**config.mk**
```make
export PLATFORM = ihp-sg13g2
export DESIGN_NAME = bus_region_router
export DESIGN_NICKNAME = d
export VERILOG_FILES = /design/src/rtl/bus_region_router.sv
export SDC_FILE = /design/constraint.sdc
export NUM_CORES = 1
export LEC_CHECK = 0
export BUFFER_PORTS_ARGS = -buffer_cell sg13g2_buf_2
export CAP_MARGIN = 10
export CORE_AREA = 24 24 136 128
export CTS_BUF_LIST = sg13g2_buf_8
export DETAILED_ROUTE_END_ITERATION = 16
export DIE_AREA = 0 0 160 152
export PLACE_DENSITY_LB_ADDON = 0.15
export SYNTH_ARGS = -nofsm -noshare
export SYNTH_HDL_FRONTEND = slang
export SYNTH_SLANG_ARGS = --single-unit
```
**constraint.sdc**
```tcl
create_clock -name i_clk -period 2.9 [get_ports i_clk]
set_clock_uncertainty 0.15 [all_clocks]
set_input_delay 0.58 -clock i_clk [delete_from_list [all_inputs] [get_ports i_clk]]
set_output_delay 0.58 -clock i_clk [all_outputs]
set_load 0.02 [all_outputs]
```
**src/rtl/bus_region_router.sv**
```systemverilog
// bus_region_router: single-outstanding region router with one-hot target strobes.
// Define ROUTER_TIMEOUT_EN to add the stalled-target timeout error path.
module bus_region_router #(
    parameter int DATA_W  = 16,
    parameter int TIMEOUT = 15
) (
    input  logic              i_clk,
    input  logic              i_rst,
    input  logic              i_req_valid,
    output logic              o_req_ready,
    input  logic [15:0]       i_req_addr,
    input  logic              i_req_we,
    input  logic [DATA_W-1:0] i_req_wdata,
    output logic              o_tgt_valid,
    output logic [7:0]        o_tgt_sel,
    output logic [11:0]       o_tgt_addr,
    output logic              o_tgt_we,
    output logic [DATA_W-1:0] o_tgt_wdata,
    input  logic              i_tgt_ack,
    input  logic [DATA_W-1:0] i_tgt_rdata,
    output logic              o_rsp_valid,
    output logic              o_rsp_err,
    output logic [DATA_W-1:0] o_rsp_rdata,
    output logic [2:0]        o_rsp_region
);

    typedef enum logic [1:0] {
        ST_IDLE,
        ST_BUS,
        ST_RESP
    } state_t;

    localparam logic [2:0] REG_UNMAPPED = 3'd4;

    state_t              r_state;
    logic                r_req_ready;
    logic [2:0]          r_region;
    logic                r_tgt_valid;
    logic [7:0]          r_tgt_sel;
    logic [11:0]         r_tgt_addr;
    logic                r_tgt_we;
    logic [DATA_W-1:0]   r_tgt_wdata;
    logic                r_rsp_valid;
    logic                r_rsp_err;
    logic [DATA_W-1:0]   r_rsp_rdata;
    logic [2:0]          r_rsp_region;

    logic [2:0]          w_region;
    logic                w_expired;

    always_comb begin
        unique case (i_req_addr[15:12])
            4'h0:    w_region = 3'd0;
            4'h1:    w_region = 3'd1;
            4'h2:    w_region = 3'd2;
            4'h3:    w_region = 3'd3;
            4'hF:    w_region = 3'd7;
            default: w_region = REG_UNMAPPED;
        endcase
    end

`ifdef ROUTER_TIMEOUT_EN
    localparam int CNT_W = (TIMEOUT < 2) ? 1 : $clog2(TIMEOUT + 1);
    localparam logic [CNT_W-1:0] CNT_MAX = CNT_W'(TIMEOUT);

    logic [CNT_W-1:0] r_cnt;

    assign w_expired = (r_cnt == CNT_MAX);

    // Held at zero outside BUS, so every BUS entry starts a fresh count.
    always_ff @(posedge i_clk) begin
        if (i_rst || (r_state != ST_BUS)) begin
            r_cnt <= '0;
        end else if (!i_tgt_ack && !w_expired) begin
            r_cnt <= r_cnt + 1'b1;
        end
    end
`else
    assign w_expired = 1'b0;
`endif

    always_ff @(posedge i_clk) begin
        if (i_rst) begin
            r_state      <= ST_IDLE;
            r_req_ready  <= 1'b1;
            r_region     <= '0;
            r_tgt_valid  <= 1'b0;
            r_tgt_sel    <= '0;
            r_tgt_addr   <= '0;
            r_tgt_we     <= 1'b0;
            r_tgt_wdata  <= '0;
            r_rsp_valid  <= 1'b0;
            r_rsp_err    <= 1'b0;
            r_rsp_rdata  <= '0;
            r_rsp_region <= '0;
        end else begin
            unique case (r_state)
                ST_IDLE: begin
                    if (i_req_valid) begin
                        r_req_ready <= 1'b0;
                        r_region    <= w_region;
                        r_tgt_addr  <= i_req_addr[11:0];
                        r_tgt_we    <= i_req_we;
                        r_tgt_wdata <= i_req_wdata;
                        if (w_region == REG_UNMAPPED) begin
                            r_state      <= ST_RESP;
                            r_rsp_valid  <= 1'b1;
                            r_rsp_err    <= 1'b1;
                            r_rsp_rdata  <= '0;
                            r_rsp_region <= w_region;
                        end else begin
                            r_state     <= ST_BUS;
                            r_tgt_valid <= 1'b1;
                            r_tgt_sel   <= 8'(1) << w_region;
                        end
                    end
                end
                ST_BUS: begin
                    if (i_tgt_ack || w_expired) begin
                        r_state      <= ST_RESP;
                        r_tgt_valid  <= 1'b0;
                        r_tgt_sel    <= '0;
                        r_rsp_valid  <= 1'b1;
                        r_rsp_region <= r_region;
                        // An ack on the expiry edge still wins.
                        r_rsp_err    <= !i_tgt_ack;
                        if (i_tgt_ack && !r_tgt_we) begin
                            r_rsp_rdata <= i_tgt_rdata;
                        end else begin
                            r_rsp_rdata <= '0;
                        end
                    end
                end
                ST_RESP: begin
                    r_state     <= ST_IDLE;
                    r_rsp_valid <= 1'b0;
                    r_req_ready <= 1'b1;
                end
                default: begin
                    r_state     <= ST_IDLE;
                    r_req_ready <= 1'b1;
                    r_tgt_valid <= 1'b0;
                    r_tgt_sel   <= '0;
                    r_rsp_valid <= 1'b0;
                end
            endcase
        end
    end

    assign o_req_ready  = r_req_ready;
    assign o_tgt_valid  = r_tgt_valid;
    assign o_tgt_sel    = r_tgt_sel;
    assign o_tgt_addr   = r_tgt_addr;
    assign o_tgt_we     = r_tgt_we;
    assign o_tgt_wdata  = r_tgt_wdata;
    assign o_rsp_valid  = r_rsp_valid;
    assign o_rsp_err    = r_rsp_err;
    assign o_rsp_rdata  = r_rsp_rdata;
    assign o_rsp_region = r_rsp_region;

endmodule

```
[Yosys cells after proc, flatten, opt, wreduce, memory -nomap -nowiden]
Cells that the tools add are included.
Storage, ports and cells
  flip-flop bits (word level): 65
  input port bits: 53
Operators by class
  equality and inequality tests: 11
  shift operators: 1
  mux-type cells: 30
  bitwise operators: 2
  reductions and logical operators: 12
Operators with widths (count)
  $mux W16: 4
  $pmux W16 S2: 1
  $mux W8: 3
  $pmux W8 S3: 1
  $pmux W3 S5: 1
  $mux W3: 3
  $eq A4 B2 Y1 const B: 2
  $mux W1: 8
  $ne A2 B2 Y1 const B: 4
  $reduce_and A4 Y1: 2
  $shl A1 B3 Y8 const A: 1
  $mux W2: 3
  $pmux W1 S2: 3
  $pmux W3 S2: 1
  $reduce_and A2 Y1: 3
  $eq A4 B1 Y1 const B: 1
  $eq A4 B4 Y1 const B: 1
  $logic_not A4 Y1: 1
  $pmux W2 S2: 1
  $eq A3 B3 Y1 const B: 1
  $pmux W1 S3: 1
  $reduce_and A3 Y1: 1
  $eq A2 B1 Y1 const B: 1
  $eq A2 B2 Y1 const B: 1
  other kinds (5): 7

[Longest topological paths before layout]
  depth after elaboration: 6
  gate-level depth with buffers: 7
  depth with buffers taken out: 4

[Least setup slack after synthesis]
Ideal clock, no wire load.
  path type: input port to flip-flop
  start point: input i_req_addr[12]
  end point: register r_tgt_sel[0], in the netlist o_tgt_sel[0]
  data arrival time: 1262 ps
  data required time: 2628 ps
  path slack: 1366 ps
  cell stages on the path: 4
  path buffers: 0
  cells stage by stage: nand4_1 -> and2_1 -> o21ai_1 -> mux2_1
Between the ends
  word-level cells in the longest chain between the ends: 6
Ends and longest elaborated chain
  from (decl): RTL line 11  | input logic [15:0] i_req_addr,
  $eq A4 B4 Y1, or another cell as far along: RTL line 52  | unique case (i_req_addr[15:12])
  $pmux W3 S5 *: RTL line 52
  $shl A1 B3 Y8: RTL line 114  | r_tgt_sel <= 8'(1) << w_region;
  $mux W8: RTL line 105  | if (w_region == REG_UNMAPPED) begin
  $mux W8: RTL line 99  | if (i_req_valid) begin
  $pmux W8 S3: RTL line 97  | unique case (r_state)
  to (signal assigned): RTL line 114
  to (decl): RTL line 39  | logic [7:0] r_tgt_sel;
Every way passes the cells marked *; elsewhere a longest branch is shown, timed or not. The select of a mux whose other input is x is not followed.
A chain may end at the register's enable or synchronous reset.

[Worst setup path in the final report]
  start point: input i_req_addr[12]
  end point: register r_tgt_sel[3], in the netlist o_tgt_sel[3]
Same word-level chain as after synthesis.

==> results.json <==
{
  "cp-end-kind": "flip-flop",
  "ys_seq_area_share_pct": 60.6,
  "worst_ir_drop_vdd_mv": 5.68,
  "syn_avg_cell_area_um2": 16.8,
  "tns_ns": 0,
  "io_pins": 113,
  "first_pass_iters": 4,
  "start_kind": "input pin",
  "cts_tree": "done",
  "worst_slack_ns": 1.34,
  "sw_frac_of_total_pct": 16.9,
  "grt-busiest-layer": "Metal2",
  "tightest_slew_ns": 0.293,
  "drt_wl_total_um": 11400,
  "worstSetupPathType": "in -> reg",
  "synth_seq_cells": 63,
  "portBuffers": 110,
  "cts_resized": 0,
  "viasPerCell": 4.95,
  "first_global_vias": 2614,
  "synth_common_cells": "nand2_1, dfrbpq_1, a21oi_1, inv_1, o21ai_1",
  "cts_buffers": 17,
  "cp_max_fo": 7,
  "layout-area-overhead-vs-synth_pct": 36.8,
  "p_comb_share_pct": 8.2,
  "dp_cells": 480,
  "p_int_mw": 1.72,
  "synth_area_leader_cell": "dfrbpq_1",
  "rows": 26,
  "min_path_cells": 2,
  "post-cts-setup-buffer-count": 0,
  "ys_types": 27,
  "slew_headroom_pct": 88.3,
  "min_period_over_period_pct": 53.7,
  "drt_iter0_drc": 182,
  "drv_slew": 0,
  "synth_warnings": 1,
  "cts.path.max_buffers": 2,
  "cts_root_buf": "buf_8",
  "nWellTaps": 0,
  "grt_use_metal2_pct": 15.3,
  "min_period_ns": 1.56,
  "finalWeightedCongestion": 0.536,
  "htree_levels": 4,
  "finalPower_mw": 2.07,
  "cts_hold_buffers": 0,
  "crit_required_ns": 2.85,
  "drc": 0,
  "violations": "fanout limit",
  "synthCells": 303,
  "grt_use_metal3_pct": 10.9,
  "fmax_mhz": 642,
  "synth_top_area_share_pct": 60.6,
  "drv_fanout": 1,
  "netlist_top_cells_area": "dfrbpq_1, nand2_1, a21oi_1",
  "antenna_found_initial": 0,
  "core_area_um2": 11000,
  "drive_above_1_share_pct": 26.1,
  "cellLeakagePower_nw": 291,
  "grt_max_degree": 17,
  "rsz0062_at_grt": "false",
  "vias": 2464,
  "overflow": 0,
  "switchingPower_mw": 0.350,
  "clkSinkCount": 63,
  "layout.cells.non_filler": 498,
  "antenna_violating_nets_post_route": 0,
  "cp.arrival_ns": 1.51,
  "die_w_um": 160,
  "yosysMostFrequentCell": "nand2_1",
  "use_metal4_pct": 0,
  "num_antenna_cells": 0,
  "grtUsageTotal_pct": 6.44,
  "cap_viol_max_count": 0,
  "grt_pass1_wl_um": 17300,
  "finalSetupViolCount": 0,
  "dieHeight_um": 152,
  "die_area_um2": 24300,
  "synthFlopType": "dfrbpq_1",
  "start_util_pct": 46.3,
  "wl_per_cell_um": 22.8,
  "nets": 552,
  "powerDensity_nw_per_um2": 297,
  "seq_power_share_pct": 59.9,
  "dp_hpwl_um": 9360,
  "status": "finished, violations left",
  "clkLatencyLatePin_ns": 0.22,
  "finalHoldViolCount": 0,
  "pwr-share-clk_pct": 31.9,
  "hp-class": "reg -> reg",
  "syn-cell-area_um2": 5090,
  "reg2reg_depth": 6,
  "place_ws_ns": 1.12,
  "clk_pin_slew_ns": 0.03
}
-- routing by layer --
metal / wire length, µm / vias up
Metal1: - / 1358
Metal2: 5850 / 1063
Metal3: 5340 / 43
Metal4: 173 / 0
Metal5: 0 / -
-- sequential cells by signal, summed over array words and instances (netlist names) --
signal	cells
o_tgt_valid	1
o_tgt_sel	6
r_state	2
o_req_ready	1
o_tgt_wdata	16
o_rsp_err	1
o_rsp_valid	1
o_tgt_we	1
o_rsp_rdata	16
o_tgt_addr	12
r_region	3
o_rsp_region	3
-- cell type report --
class                   count  area, µm²
fillers                   577       4030
flip-flops and latches     63       3090
multi-input cells         197       1720
repair buffers            132       1160
tie cells                  65        472
clock buffers              17        401
inverters                  23        125
clock inverters             1       5.44
-- logic make-up (layout without fill, tap and decap cells) --
logic type	count (synthesis)	in the layout	synth area share, %
and+or+nand+nor	127	127	19.8
buffers and inverters	41	173	5.38
muxes	6	6	2.14
AOI/OAI and AO/OA	64	64	11.8
other	2	65	0.285
DFF	63	63	60.6
-- per-stage QoR --
step,hold slack [ns],util [%],instance area (µm²)
finish,0.130,63.4,6970
global route,0.153,63.4,6970
CTS,0.132,63.4,6970
detailed placement,0.124,59.7,6560
global placement,0.117,59.7,6560
floorplan,0.124,-,5550
-- cell usage in the layout, fill, tap and decap left out, drive strengths merged, types with 3 or more instances in the layout --
cell    Yosys  routed
dfrbpq     63      63
inv        23      24
and2        3       3
nor2       12      12
nand3       4       4
o21ai      23      23
buf        18     149
a21oi      36      36
tiehi       1      63
or2         4       4
nand2b      3       3
nor3        9       9
nand2      79      79
mux2        6       6
nor2b       9       9
-- path summary, 6_finish.rpt --
check,slack [ns],from,end
worst min-delay path,0.13,o_tgt_sel[4],o_tgt_sel[4]
worst min register to register,0.13,o_tgt_sel[4],o_tgt_sel[4]
worst max register to register,1.49,r_state[0],o_tgt_wdata[12]
worst max-delay path,1.34,i_req_addr[12],o_tgt_sel[3]
-- power by group through the flow --
stage | Clock, mW | Combinational, mW | Sequential (mW)
floorplan | 0 | 0.0760 | 1.27
global placement | 0 | 0.169 | 1.25
detailed placement | 0 | 0.171 | 1.25
CTS | 0.676 | 0.172 | 1.24
global route | 0.713 | 0.191 | 1.24
finish | 0.659 | 0.171 | 1.24
-- worst max-delay path: stages --
cell	delay, ns
buf_2	0.09
nand4_1	0.19
and2_1	0.15
o21ai_1	0.26
mux2_1	0.22
No activity file was read; power rests on OpenSTA's default activity.
